### src/rtl/seg_scan_driver.sv
// Six-digit seven-segment scan driver with a double-buffered value applied at frame boundaries.
// Optional leading-zero blanking is enabled by defining SEG_BLANK_LEADING_ZERO_EN.
module seg_scan_driver #(
  parameter int SCAN_CNT = 25
) (
  input  logic        clk,
  input  logic        rst,
  input  logic [23:0] din,
  input  logic [5:0]  dp_in,
  input  logic        din_valid,
  output logic        din_ready,
  output logic [5:0]  sel,
  output logic [7:0]  seg,
  output logic        frame_done
);

  localparam int CW = $clog2(SCAN_CNT);
  localparam logic [CW-1:0] CNT_MAX = CW'(SCAN_CNT - 1);

  logic [CW-1:0] cnt;
  logic [2:0]    idx;
  logic [23:0]   disp_dat;
  logic [5:0]    disp_dp;
  logic [23:0]   shd_dat;
  logic [5:0]    shd_dp;
  logic          pend;

  logic          last;
  logic          xfer;
  logic          swap;
  logic [2:0]    idx_nxt;
  logic [23:0]   disp_dat_nxt;
  logic [5:0]    disp_dp_nxt;
  logic [3:0]    nib;
  logic          blank;
  logic [5:0]    sel_nxt;
  logic [7:0]    seg_nxt;

  function automatic logic [6:0] hex_decode(input logic [3:0] h);
    logic [6:0] s;
    case (h)
      4'h0: s = 7'h40;
      4'h1: s = 7'h79;
      4'h2: s = 7'h24;
      4'h3: s = 7'h30;
      4'h4: s = 7'h19;
      4'h5: s = 7'h12;
      4'h6: s = 7'h02;
      4'h7: s = 7'h78;
      4'h8: s = 7'h00;
      4'h9: s = 7'h10;
      4'hA: s = 7'h08;
      4'hB: s = 7'h03;
      4'hC: s = 7'h46;
      4'hD: s = 7'h21;
      4'hE: s = 7'h06;
      default: s = 7'h0E;
    endcase
    return s;
  endfunction

  assign last       = (cnt == CNT_MAX);
  assign frame_done = last && (idx == 3'd5);
  assign din_ready  = ~pend;
  assign xfer       = din_valid && !pend;
  assign swap       = frame_done && pend;

  // sel/seg are computed from the post-edge idx and disp so they move together with idx,
  // and the first digit after a swap already shows the new value.
  always_comb begin
    idx_nxt      = idx;
    disp_dat_nxt = disp_dat;
    disp_dp_nxt  = disp_dp;
    if (last) begin
      idx_nxt = (idx == 3'd5) ? 3'd0 : idx + 3'd1;
    end
    if (swap) begin
      disp_dat_nxt = shd_dat;
      disp_dp_nxt  = shd_dp;
    end
    nib = disp_dat_nxt[{idx_nxt, 2'b00} +: 4];
`ifdef SEG_BLANK_LEADING_ZERO_EN
    blank = (idx_nxt != 3'd0) && ((disp_dat_nxt >> {idx_nxt, 2'b00}) == 24'h0);
`else
    blank = 1'b0;
`endif
    sel_nxt = 6'b000001 << idx_nxt;
    seg_nxt = {~disp_dp_nxt[idx_nxt], blank ? 7'h7F : hex_decode(nib)};
  end

  always_ff @(posedge clk or negedge rst) begin
    if (!rst) begin
      cnt      <= '0;
      idx      <= 3'd0;
      disp_dat <= 24'h0;
      disp_dp  <= 6'h0;
      shd_dat  <= 24'h0;
      shd_dp   <= 6'h0;
      pend     <= 1'b0;
      sel      <= 6'b000001;
      seg      <= 8'hC0;
    end else begin
      cnt      <= last ? '0 : cnt + 1'b1;
      idx      <= idx_nxt;
      disp_dat <= disp_dat_nxt;
      disp_dp  <= disp_dp_nxt;
      sel      <= sel_nxt;
      seg      <= seg_nxt;
      if (swap) begin
        pend <= 1'b0;
      end else if (xfer) begin
        pend    <= 1'b1;
        shd_dat <= din;
        shd_dp  <= dp_in;
      end
    end
  end

endmodule
### config.mk
export PLATFORM = ihp-sg13g2
export DESIGN_NAME = seg_scan_driver
export DESIGN_NICKNAME = d
export VERILOG_FILES = /design/src/rtl/seg_scan_driver.sv
export SDC_FILE = /design/constraint.sdc
export NUM_CORES = 1
export LEC_CHECK = 0
export CAP_MARGIN = 20
export CORE_AREA = 35 35 151 154
export CTS_CLUSTER_SIZE = 4
export DETAILED_ROUTE_END_ITERATION = 7
export DIE_AREA = 0 0 186 189
export DONT_BUFFER_PORTS = 1
export PLACE_DENSITY = 0.67
export RECOVER_POWER = 100
export SLEW_MARGIN = 20
export SYNTH_ARGS = -nofsm -noshare
export SYNTH_HDL_FRONTEND = slang
export SYNTH_SLANG_ARGS = --single-unit
### constraint.sdc
create_clock -name clk -period 2.6 [get_ports clk]
set_clock_uncertainty 0.1 [all_clocks]
set_input_delay 0.13 -clock clk [delete_from_list [all_inputs] [get_ports clk]]
set_output_delay 0.13 -clock clk [all_outputs]
set_load 0.01 [all_outputs]
======== After elaboration in Yosys (flattened, before gate mapping) ========
Memory sizes are Yosys's and may differ from the RTL's. A register that Yosys moved wholly into a read port is not among the register bits.
Index checks and enable logic that the tools add are counted.
operators by class
  add/subtract/negate cells ............... 2
  multiply operators ...................... 0
  divide/modulo/power cells ............... 0
  order comparisons ....................... 1
  equality and inequality tests ........... 2
  shift operators ......................... 2
  mux-type cells .......................... 9
  bitwise operators ....................... 3
  reductions and logical operators ........ 7
operators with widths
  cell                                                        count
  two-way mux 24 bit                                          1
  variable part select 24 x 6 -> 4 bit                        1
  two-way mux 3 bit                                           2
  two-way mux 6 bit                                           1
  << shifter 1 x 3 -> 6 bit, first input constant             1
  adder 5 x 1 -> 5 bit, second input constant                 1
  equality test 5 bit, second input constant                  1
  two-way mux 5 bit                                           1
  less-than comparator 3 x 4 -> 1 bit, second input constant  1
  adder 3 x 1 -> 3 bit, second input constant                 1
  binary-select mux 1 bit (select 3 bit)                      1
  equality test 3 bit, second input constant                  1
  logical AND 1 bit                                           3
  two-way mux 1 bit                                           3
  NOT 1 bit                                                   3
  zero test 1 bit                                             2
  AND reduction 2 bit                                         1
  nonzero test 2 bit                                          1
word-level totals
  flip-flop bits (word level) ............. 83
  bits in latches ......................... 0
  bits in writable memories ............... 0
  memory bits (read-only) ................. 112
  input port bits ......................... 33
  output and inout port bits .............. 16
  word-level logic and storage cells ...... 36
  memories ................................ 1
memories
  memory           depth  width  read ports  clocked after memory_dff  wr ports  line  RTL
  (no name shown)  16     7      1           1                         0         41    case (h)

======== Longest topological paths before layout ========
Gate-level depths: netlist (run 1).
  word-level depth ........................ 7
  depth in mapped cells ................... 11
  mapped depth without buffers ............ 8

======== Worst setup path after synthesis (run 1) ========
Ideal clock, no wire load.
  kind .................................... register -> register
  start ................................... reg cnt[0]
  end ..................................... reg seg[1]
  library setup time ...................... 0.125 ns
  arrival ................................. 1.690 ns
  data required time ...................... 2.375 ns
  setup slack ............................. 0.685 ns
  cell stages (with the launch flop) ...... 11
  path buffers ............................ 2
  clock period less this slack ............ 1.915 ns
  path through ............................ dfrbpq_1 buf_16 or3_2 nor4_2 buf_8 mux2_1 a22oi_1 nand2_1 nor4_1 xnor2_1 o21ai_1
on the way
  word-level cells in the longest chain between the ends .. 5
  elaborated cells between the ends (all ways) .. 6
  classes of those cells .................. 1 x eq/ne; 1 x shift; 2 x mux; 2 x reduce/logical
RTL lines
  element                               line  RTL
  start: declaration                    20    logic [CW-1:0] cnt;
  start signal: assignment              103   cnt <= last ? '0 : cnt + 1'b1;
  equality test 5 bit                   62    assign last = (cnt == CNT_MAX);
  logical AND 1 bit                     63    assign frame_done = last && (idx == 3'd5);
  logical AND 1 bit                     66    assign swap = frame_done && pend;
  two-way mux 24 bit                    77    if (swap) begin
  net disp_dat_nxt[19]                  32    logic [23:0] disp_dat_nxt;
  variable part select 24 x 6 -> 4 bit  81    nib = disp_dat_nxt[{idx_nxt, 2'b00} +: 4];
  end: declaration                      13    output logic [7:0] seg,
The timed path passes the listed nets, and every way through them passes these cells.
A chain may end at the register's enable or synchronous reset.

======== Worst setup path in the final report (run 1) ========
  start ................................... reg cnt[0]
  end ..................................... reg seg[1]
on the way
  elaborated cells between the ends (all ways) .. 6
  classes of those cells .................. 1 x eq/ne; 1 x shift; 2 x mux; 2 x reduce/logical
RTL lines
  element                               line  RTL
  equality test 5 bit                   62
  two-way mux 3 bit                     74    if (last) begin
  net idx_nxt[2]                        31    logic [2:0] idx_nxt;
  variable part select 24 x 6 -> 4 bit  81
The timed path passes the listed nets, and every way through them passes these cells.

==> results of run 1 <==
==> repair_timing <==
action / CTS / global route
resized for setup: 0 / 0
hold buffers: 31 / 0
endpoints found under the hold margin: 113 / 0
setup buffers: 0 / 0
==> final cells by class <==
class	count	area (um^2)
Sequential cell	83	4070
Inverter	8	43.5
Timing Repair Buffer	59	733
Fill cell	665	5570
Clock inverter	13	70.8
Clock buffer	17	392
Multi-Input combinational cell	181	2240
==> power by group through the flow <==
stage	registers (mW)	logic [mW]	clock network [mW]
floorplan	1.76	0.0116	0
finish	1.74	0.0628	0.808
detailed placement	1.76	0.0123	0
global route	1.74	0.0675	0.875
global placement	1.76	0.0121	0
CTS	1.75	0.0579	0.823
==> kinds of logic after synthesis <==
family,after synthesis,share of synthesized area
XOR/XNOR,3,0.00667
flip-flops,83,0.623
AO/OA/AOI/OAI,32,0.0492
multiplexers,62,0.172
AND/OR/NAND/NOR,84,0.119
buffers and inverters,18,0.0297
==> registers in the layout, summed over array words and instances, names as in the netlist <==
name      count
shd_dp        6
seg           8
idx           3
cnt           5
shd_dat      24
pend          1
sel           6
disp_dp       6
disp_dat     24
==> layout by cell type (no fill, tap or decap), types with 2 or more instances in the layout <==
master,count
mux2_1,62
xnor2_1,2
a221oi_1,3
buf_8,17
nor2_1,15
or2_1,3
inv_1,21
a22oi_1,6
nand2_1,24
nand2b_1,2
nor2b_1,3
a21oi_1,9
and4_1,3
nand3_1,11
buf_4,2
buf_1,26
or3_1,2
nand4_1,6
nor4_1,3
dlygate4sd3_1,31
nor3_1,3
and2_1,4
o21ai_1,13
dfrbpq_1,83
==> worst min-delay path by stage <==
| stage | startpoint | to | slack, ns | cells after the start |
|---|---|---|---|---|
| final | din_valid | pend | 0.02 | 2 |
| after global routing | din_valid | pend | 0.03 | 2 |
| after CTS | din_valid | pend | 0.01 | 2 |
| after detailed placement | din[16] | shd_dat[16] | 0.16 | 1 |
| after global placement | dp_in[1] | shd_dp[1] | 0.16 | 1 |
| after floorplan | rst | cnt[0] | 0.13 | 0 |
==> layer usage <==
| layer | GRT usage | vias to the layer above | share of wire |
|---|---|---|---|
| Metal5 | 0 | - | 0.000087 |
| Metal4 | 0 | 2 | 0.012 |
| Metal3 | 0.0733 | 32 | 0.47 |
| Metal2 | 0.103 | 1115 | 0.52 |
| Metal1 | - | 1231 | - |
==> results.py, run 1 <==
metrics = {
    "global_route": {
        "grt_overflow_total": 0,
        "grt_first_pass_wirelength_mm": 17.1,
        "antenna_found_initial": 0,
        "grt_usage": 0.0435,
        "grt_pass1_vias": 2466,
        "grt_start_max_net_pins": 84,
    },
    "critical_path": {
        "r2r_slack_ns": 0.36,
        "crit_slowest_cell": "nor4_1",
        "cp_max_fo": 8,
        "crit_top_cell": "buf_1",
        "worstPathRequired_ns": 2.71,
        "critPathKind": "flop to flop",
        "rr_worst_depth": 10,
        "end_kind": "flop",
        "r2r_end": "seg[1]",
        "worst-path-buf-inv": 2,
        "start_kind": "flop",
        "timing.rr.start": "cnt[0]",
        "cp.depth": 10,
        "crit_chain": "buf_1 > nor3_1 > nand3_1 > mux2_1 > nand2b_1 > buf_1 > a21oi_1 > nor4_1 > xnor2_1 > o21ai_1",
        "cp-startpoint": "cnt[0]",
        "crit_end": "seg[1]",
        "cp_top_family": "simple AND/OR/NAND/NOR gates",
        "cpPeakStageDelay_ns": 0.32,
        "crit_arrival_ns": 2.34,
    },
    "sta": {
        "hold_viol": 0,
        "holdWs_ns": 0.0235,
        "finalMaxSlewViolations": 0,
        "finalSetupViolations": 0,
        "tns_ns": 0,
        "fin_crit_sh": 0.861,
        "slew_headroom": 0.833,
        "rsz0062_at_grt": "false",
        "fmax_mhz": 447,
        "drv_fanout": 1,
        "setup_slack_ns": 0.363,
        "worstMarginPinSlew_ns": 0.419,
        "min_period_ns": 2.24,
    },
    "clocking": {
        "path_clk_slew_ns": 0.03,
        "cts_tree": "done",
        "clock_path_buffers": 2,
        "clock-sinks": 83,
        "clock_latency_ns": 0.33,
        "clockRootBuffer": "buf_4",
        "cts_max_level": 4,
        "cts_made_buffers": 17,
    },
    "detailed_routing": {
        "drt_wl_total_mm": 11.5,
        "ant_nets": 0,
        "dr_total_vias": 2380,
        "dr_wl_metal3_mm": 5.37,
        "drc": 0,
        "viasPerCell": 6.59,
        "drt_first_iter_violations": 81,
        "post_drt_wl_per_cell_um": 31.9,
        "wl_metal2_mm": 6.00,
        "dr.pass1.iters": 4,
        "dr_wl_metal4_um": 135,
    },
    "job": {
        "cap_violations": 0,
    },
    "placement": {
        "globalplace.congestion": 0.496,
        "place_area_um2": 6500,
        "dp_cells": 286,
        "place_ws_ns": 0.500,
        "hpwlAfterDp_mm": 8.04,
        "portBuffers": 0,
    },
    "pwr": {
        "p_sw_mw": 0.361,
        "pwr-share-seq": 0.667,
        "power_leakage_nw": 400,
        "ir_worst_vdd_v": 0.00341,
        "intPower_mw": 2.25,
        "total_power_mw": 2.61,
        "p_sw_frac": 0.138,
        "power_frac_comb": 0.024,
        "clkPwrFrac": 0.309,
        "p_per_area_nw_per_um2": 346,
    },
    "status": {
        "violations": "max-fanout violations",
        "status": "finished, violations left",
    },
    "layout": {
        "syn2layout_area_growth_pct": 15.6,
        "fin_util": 0.576,
        "final_area_um2": 7550,
        "layoutNonFillerInstCount": 361,
        "layout.nets": 383,
        "diodes": 0,
        "drive_gt1_frac": 0.0609,
    },
    "synth": {
        "synth_cells": 282,
        "syn_area_um2": 6530,
        "netlist.area_leader.share": 0.623,
        "synth-seq-cells": 83,
        "ys_warn_count": 2,
        "ys_seq_area_frac": 0.623,
        "avgSynthCellArea_um2": 23.1,
        "synth_top_area_cell": "dfrbpq_1",
        "synthFlopType": "dfrbpq_1",
        "synth.area.top_cells": "dfrbpq_1, mux2_1, nand2_1",
        "netlist-cell-type-count": 34,
        "mappedNetlistNets": 315,
        "yosys.cell_count.top_type": "dfrbpq_1",
        "synth_common_cells": "dfrbpq_1, mux2_1, nand2_1",
    },
    "floorplanning": {
        "initial_core_util": 0.498,
        "die_y_um": 189,
        "core_area_um2": 13100,
        "dieArea_um2": 35200,
        "rows": 30,
        "die_x_um": 186,
        "io_pins": 49,
        "taps": 0,
    },
    "min_path": {
        "hold_path.class": "input port to flop",
    },
}
(Power assumes the default switching activity.)
==> run 2: changes to the inputs <==
--- a/config.mk
+++ b/config.mk
@@ -11,7 +11,7 @@
 export DETAILED_ROUTE_END_ITERATION = 7
 export DIE_AREA = 0 0 186 189
 export DONT_BUFFER_PORTS = 1
-export PLACE_DENSITY = 0.67
+export PLACE_DENSITY = 0.7
 export RECOVER_POWER = 100
 export SLEW_MARGIN = 20
 export SYNTH_ARGS = -nofsm -noshare
==> constraint.sdc (replaced) <==
create_clock -name clk -period 2 [get_ports clk]
set_clock_uncertainty 0.1 [all_clocks]
set_input_delay 0.1 -clock clk [delete_from_list [all_inputs] [get_ports clk]]
set_output_delay 0.1 -clock clk [all_outputs]
set_load 0.01 [all_outputs]
==> run 2 against run 1 <==
The flow still finishes with violations (max-fanout violations). Core utilization increased by 0.90 points. Critical endpoint unchanged. Flip-flop and latch count unchanged. Combinational power increased by 18%. Critical path type unchanged.
==> results.py, run 2 (synthesis gave the netlist of run 1 again) <==
metrics = {
    "status": {
        "status": "finished, violations left",
        "violations": "max-fanout violations",
    },
    "sta": {
        "min_period_ns": 1.89,
        "drv_fanout": 2,
        "fin_crit_sh": 0.945,
        "finalSetupViolations": 0,
        "fmax_mhz": 529,
        "hold_viol": 0,
        "finalMaxSlewViolations": 0,
        "slew_headroom": 0.557,
        "tns_ns": 0,
        "worstMarginPinSlew_ns": 1.11,
    },
    "critical_path": {
        "worstPathRequired_ns": 2.11,
        "timing.rr.start": "cnt[2]",
        "cp_max_fo": 7,
        "crit_chain": "or3_2 > nor4_2 > buf_8 > buf_1 > mux2_1 > a22oi_1 > nand2_1 > nor4_1 > buf_1 > xnor2_1 > o21ai_1",
        "cpPeakStageDelay_ns": 0.21,
        "rr_worst_depth": 11,
        "r2r_slack_ns": 0.11,
        "r2r_end": "seg[1]",
        "end_kind": "flop",
        "cp-startpoint": "cnt[2]",
        "crit_slowest_cell": "or3_2",
        "start_kind": "flop",
        "crit_arrival_ns": 2.00,
        "critPathKind": "flop to flop",
        "crit_top_cell": "buf_1",
    },
    "global_route": {
        "grt_start_max_net_pins": 84,
        "grt_first_pass_wirelength_mm": 16.9,
        "antenna_found_initial": 0,
        "grt_usage": 0.0435,
        "metal2_usage": 0.110,
        "grt_pass1_vias": 2466,
        "grt_overflow_total": 0,
        "top_usage_layer": "Metal2",
        "metal4_usage": 0.000368,
        "use_metal3": 0.0675,
    },
    "clocking": {
        "clock_latency_ns": 0.33,
        "cts_tree": "done",
        "clockRootBuffer": "buf_4",
        "path_clk_slew_ns": 0.03,
        "cts_made_buffers": 17,
        "clock-sinks": 83,
        "clock_path_buffers": 2,
        "cts_max_level": 4,
    },
    "floorplanning": {
        "die_y_um": 189,
        "taps": 0,
        "dieArea_um2": 35200,
        "initial_core_util": 0.498,
        "rows": 30,
        "die_x_um": 186,
        "core_area_um2": 13100,
        "io_pins": 49,
    },
    "layout": {
        "syn2layout_area_growth_pct": 17.5,
        "layout.nets": 389,
        "final_cell_mix": "dfrbpq_1, mux2_1, dlygate4sd3_1",
        "layout_commonest_cell": "dfrbpq_1",
        "reg_top3": "disp_dat (24), shd_dat (24), seg (8)",
        "drive_gt1_frac": 0.104,
        "fill_cells": 644,
        "diodes": 0,
        "final_area_um2": 7670,
    },
    "detailed_routing": {
        "post_drt_wl_per_cell_um": 31.1,
        "dr_total_vias": 2323,
        "dr.pass1.iters": 4,
        "ant_nets": 0,
        "drt_wl_total_mm": 11.4,
        "viasPerCell": 6.33,
        "drc": 0,
        "drt_first_iter_violations": 91,
    },
    "min_path": {
        "worstHoldPathCells": 2,
        "hold_start": "din_valid",
        "hold_path.class": "input port to flop",
        "min_to": "shd_dat[18]",
    },
    "pwr": {
        "power_leakage_nw": 397,
        "power_frac_comb": 0.022,
        "pwr-share-seq": 0.670,
        "clkPwrFrac": 0.308,
        "intPower_mw": 2.93,
        "p_sw_frac": 0.136,
        "p_per_area_nw_per_um2": 442,
        "ir_worst_vdd_v": 0.00399,
        "total_power_mw": 3.39,
        "p_sw_mw": 0.462,
    },
    "placement": {
        "hpwlAfterDp_mm": 8.35,
        "globalplace.congestion": 0.493,
        "place_area_um2": 6600,
        "portBuffers": 0,
    },
    "job": {
        "cap_violations": 0,
    },
}
-- run 2: changes by cell type in the layout (fill, tap and decap cells not counted), sizes merged --
cell / previous run / this run
buf: 45 / 51
-- run 2: through the flow --
stage	worst slack, ns	cells	utilization	hold WS [ns]
2_1_floorplan	0.0846	282	-	0.0970
3_3_place_gp	0.0143	300	0.503	0.130
3_5_place_dp	-0.00868	300	0.503	0.131
4_1_cts	0.00618	360	0.577	-0.201
5_1_grt	-0.00000644	367	0.585	0.0147
6_report	0.111	367	0.585	0.0276
-- run 2: power by group through the flow --
stage          Sequential (mW)  Combinational [mW]  Clock (mW)
2_1_floorplan             2.29              0.0150           0
3_3_place_gp              2.29              0.0157           0
3_5_place_dp              2.29              0.0161           0
4_1_cts                   2.27              0.0534        1.07
5_1_grt                   2.27              0.0789        1.13
6_report                  2.27              0.0744        1.04
-- run 2: layout make-up --
class / instances / area [um^2] / share of cell area
Inverter: 8 / 43.5 / 0.00568
Multi-Input combinational cell: 181 / 2300 / 0.300
Clock buffer: 17 / 392 / 0.0511
Sequential cell: 83 / 4070 / 0.531
Timing Repair Buffer: 65 / 791 / 0.103
Clock inverter: 13 / 70.8 / 0.00923
-- run 2: per-layer routing --
layer   wire [um]  vias to the layer above
Metal1          -                     1233
Metal2       6530                     1057
Metal3       4730                       33
Metal4        142                        0
Metal5          0                        -
-- run 2: repair_timing --
action,4_1_cts,5_1_grt
resized for setup,1,10
pin swaps,0,9
setup endpoints to repair,1,7
hold buffers,30,2
setup buffers,0,5
endpoints found under the hold margin,113,83
-- run 2: how the worst max path moves through the flow --
stage | depth (start not counted) | endpoint
floorplan | 10 | seg[1]
global placement | 10 | seg[2]
detailed placement | 10 | seg[2]
CTS | 10 | seg[0]
global route | 11 | seg[1]
finish | 11 | seg[1]
-- run 2: critical path: cells and delay by family (launching register included) --
family / cells / cell delay [ns]
compound gates: 2 / 0.15
flops: 1 / 0.18
xor+xnor: 1 / 0.10
buf+inv: 3 / 0.38
simple gates: 4 / 0.67
mux: 1 / 0.18
==> run 3: changes to the inputs <==
--- a/config.mk
+++ b/config.mk
@@ -11,8 +11,9 @@
 export DETAILED_ROUTE_END_ITERATION = 7
 export DIE_AREA = 0 0 186 189
 export DONT_BUFFER_PORTS = 1
-export PLACE_DENSITY = 0.7
+export PLACE_DENSITY = 0.67
 export RECOVER_POWER = 100
+export SETUP_SLACK_MARGIN = 0.3
 export SLEW_MARGIN = 20
 export SYNTH_ARGS = -nofsm -noshare
 export SYNTH_HDL_FRONTEND = slang
==> constraint.sdc (replaced) <==
create_clock -name clk -period 1.8 [get_ports clk]
set_clock_uncertainty 0.1 [all_clocks]
set_input_delay 0.09 -clock clk [delete_from_list [all_inputs] [get_ports clk]]
set_output_delay 0.09 -clock clk [all_outputs]
set_load 0.1 [all_outputs]
==> run 3 against run 2 <==
The flow finishes with violations (negative hold slack, max-fanout violations, negative setup slack). Clock power rose by 15%. Via count rose by 13%. Final area rose by 9.5%. Combinational power fell by 13%. Setup slack got worse by 0.18 ns. Sequential power rose by 11%. Core utilization rose by 5.6 points. Clock-buffer cell count rose by 2. Sequential share of layout area fell by 4.6 points. Largest cell class unchanged. Cell count rose by 16%.
==> results.py, run 3 (synthesis gave the netlist of run 1 again) <==
metrics = {
    "layout": {
        "fill_cells": 607,
        "drive_gt1_frac": 0.185,
        "layout_commonest_cell": "dfrbpq_1",
        "multi_input_area_um2": 2380,
        "layout.nets": 447,
        "fin_util": 0.640,
        "final_cell_mix": "dfrbpq_1, mux2_1, buf_1",
        "diodes": 0,
        "layoutNonFillerInstCount": 427,
        "layout.area.seq_um2": 4070,
        "reg_top3": "disp_dat (24), shd_dat (24), seg (8)",
        "syn2layout_area_growth_pct": 28.6,
    },
    "floorplanning": {
        "taps": 0,
        "core_area_um2": 13100,
        "initial_core_util": 0.498,
        "io_pins": 49,
        "dieArea_um2": 35200,
        "die_x_um": 186,
        "rows": 30,
        "die_y_um": 189,
    },
    "clocking": {
        "cts_made_buffers": 17,
        "clock-sinks": 83,
        "clock_path_buffers": 2,
        "path_clk_slew_ns": 0.04,
        "clockRootBuffer": "buf_4",
        "holdBufCountCts": 35,
        "clock_latency_ns": 0.34,
        "cts_tree": "done",
        "cts_max_level": 4,
    },
    "critical_path": {
        "cpPeakStageDelay_ns": 0.24,
        "worst-path-buf-inv": 4,
        "cp.depth": 12,
        "cp_top_family": "simple AND/OR/NAND/NOR gates",
        "cp_max_fo": 6,
        "end_kind": "flop",
        "crit_chain": "or3_2 > nor4_2 > buf_2 > buf_8 > buf_16 > mux2_1 > a22oi_1 > nand2_2 > nor4_2 > buf_2 > o21ai_1 > nand3_1",
        "rr_worst_depth": 12,
        "crit_arrival_ns": 1.98,
        "worstPathRequired_ns": 1.92,
        "critPathKind": "flop to flop",
        "start_kind": "flop",
        "crit_slowest_cell": "nor4_2",
    },
    "detailed_routing": {
        "dr.pass1.iters": 4,
        "dr_total_vias": 2628,
        "drt_wl_total_mm": 12.4,
        "post_drt_wl_per_cell_um": 29.1,
        "drt_first_iter_violations": 153,
        "ant_nets": 0,
        "drc": 0,
        "viasPerCell": 6.15,
    },
    "status": {
        "status": "finished, violations left",
        "violations": "negative hold slack, max-fanout violations, negative setup slack",
    },
    "job": {
        "cap_violations": 0,
    },
    "sta": {
        "slew_headroom": 0.816,
        "finalSetupViolations": 7,
        "min_period_ns": 1.87,
        "rsz0062_at_grt": "true",
        "finalMaxSlewViolations": 0,
        "fin_crit_sh": 1.04,
        "hold_viol": 83,
        "worstMarginPinSlew_ns": 0.461,
        "tns_ns": -0.244,
        "fmax_mhz": 536,
        "setup_slack_ns": -0.0665,
        "drv_fanout": 1,
        "holdWs_ns": -0.241,
    },
    "placement": {
        "portBuffers": 0,
        "dp_cells": 326,
        "place_ws_ns": -0.0475,
        "hpwlAfterDp_mm": 8.40,
        "globalplace.congestion": 0.497,
    },
    "global_route": {
        "grt_first_pass_wirelength_mm": 18.5,
        "grt_usage": 0.0472,
        "grt_overflow_total": 0,
        "grt_start_max_net_pins": 84,
        "grt_pass1_vias": 2781,
        "antenna_found_initial": 0,
    },
    "pwr": {
        "ir_worst_vdd_v": 0.00788,
        "p_per_area_nw_per_um2": 451,
        "power_leakage_nw": 363,
    },
    "min_path": {
        "hold_path.class": "input port to asynchronous set/reset pin",
    },
}
## run 3: path summary, 6_finish.rpt
| path | from | end | slack, ns |
|---|---|---|---|
| max in group asynchronous | rst | seg[5] | 1.79 |
| worst min register to register | shd_dat[13] | disp_dat[13] | 0.22 |
| min in group clk | din[12] | shd_dat[12] | 0.14 |
| worst max register to register | cnt[0] | seg[3] | -0.07 |
| worst max-delay path | cnt[0] | seg[3] | -0.07 |
| worst min-delay path | rst | shd_dp[2] | -0.24 |
## run 3: where the power goes
group	total (mW)	internal (mW)	switching [mW]
Sequential	2.52	2.51	0.0128
Clock	1.20	0.704	0.492
Combinational	0.0651	0.0557	0.00939
## run 3: cell type report
| type | instances | area share |
|---|---|---|
| clock buffers | 19 | 0.0484 |
| flip-flops and latches | 83 | 0.484 |
| inverters | 8 | 0.00540 |
| repair buffers | 123 | 0.170 |
| clock inverters | 13 | 0.00843 |
| multi-input cells | 181 | 0.283 |
## run 3: stage by stage
| stage | power [mW] | area (um^2) |
|---|---|---|
| 2_1_floorplan | 2.56 | 6550 |
| 3_3_place_gp | 2.56 | 6900 |
| 3_5_place_dp | 2.56 | 6900 |
| 4_1_cts | 3.80 | 8190 |
| 5_1_grt | 3.88 | 8400 |
| 6_report | 3.78 | 8400 |
## run 3: timing repair
action	4_1_cts	5_1_grt
endpoints found under the hold margin	114	83
endpoints found under the setup margin	9	10
setup buffers	20	14
pin swaps	16	21
resized for setup	16	25
## run 3: worst register-to-register path: stages, from the launching register on
cell and delay [ns]:
dfrbpq_2 0.19, or3_2 0.19, nor4_2 0.14, buf_2 0.12
buf_8 0.08, buf_16 0.07, mux2_1 0.16, a22oi_1 0.10
nand2_2 0.10, nor4_2 0.24, buf_2 0.14, o21ai_1 0.06
nand3_1 0.05
## run 3: layer usage
layer   vias up  part of all wire  routed length (um)  global-route usage
Metal1     1357                 -                   -                   -
Metal3       55              0.43                5370              0.0767
Metal4        0             0.020                 247                   0
Metal5        -                 0                   0                   0
Metal2     1216              0.55                6810               0.116
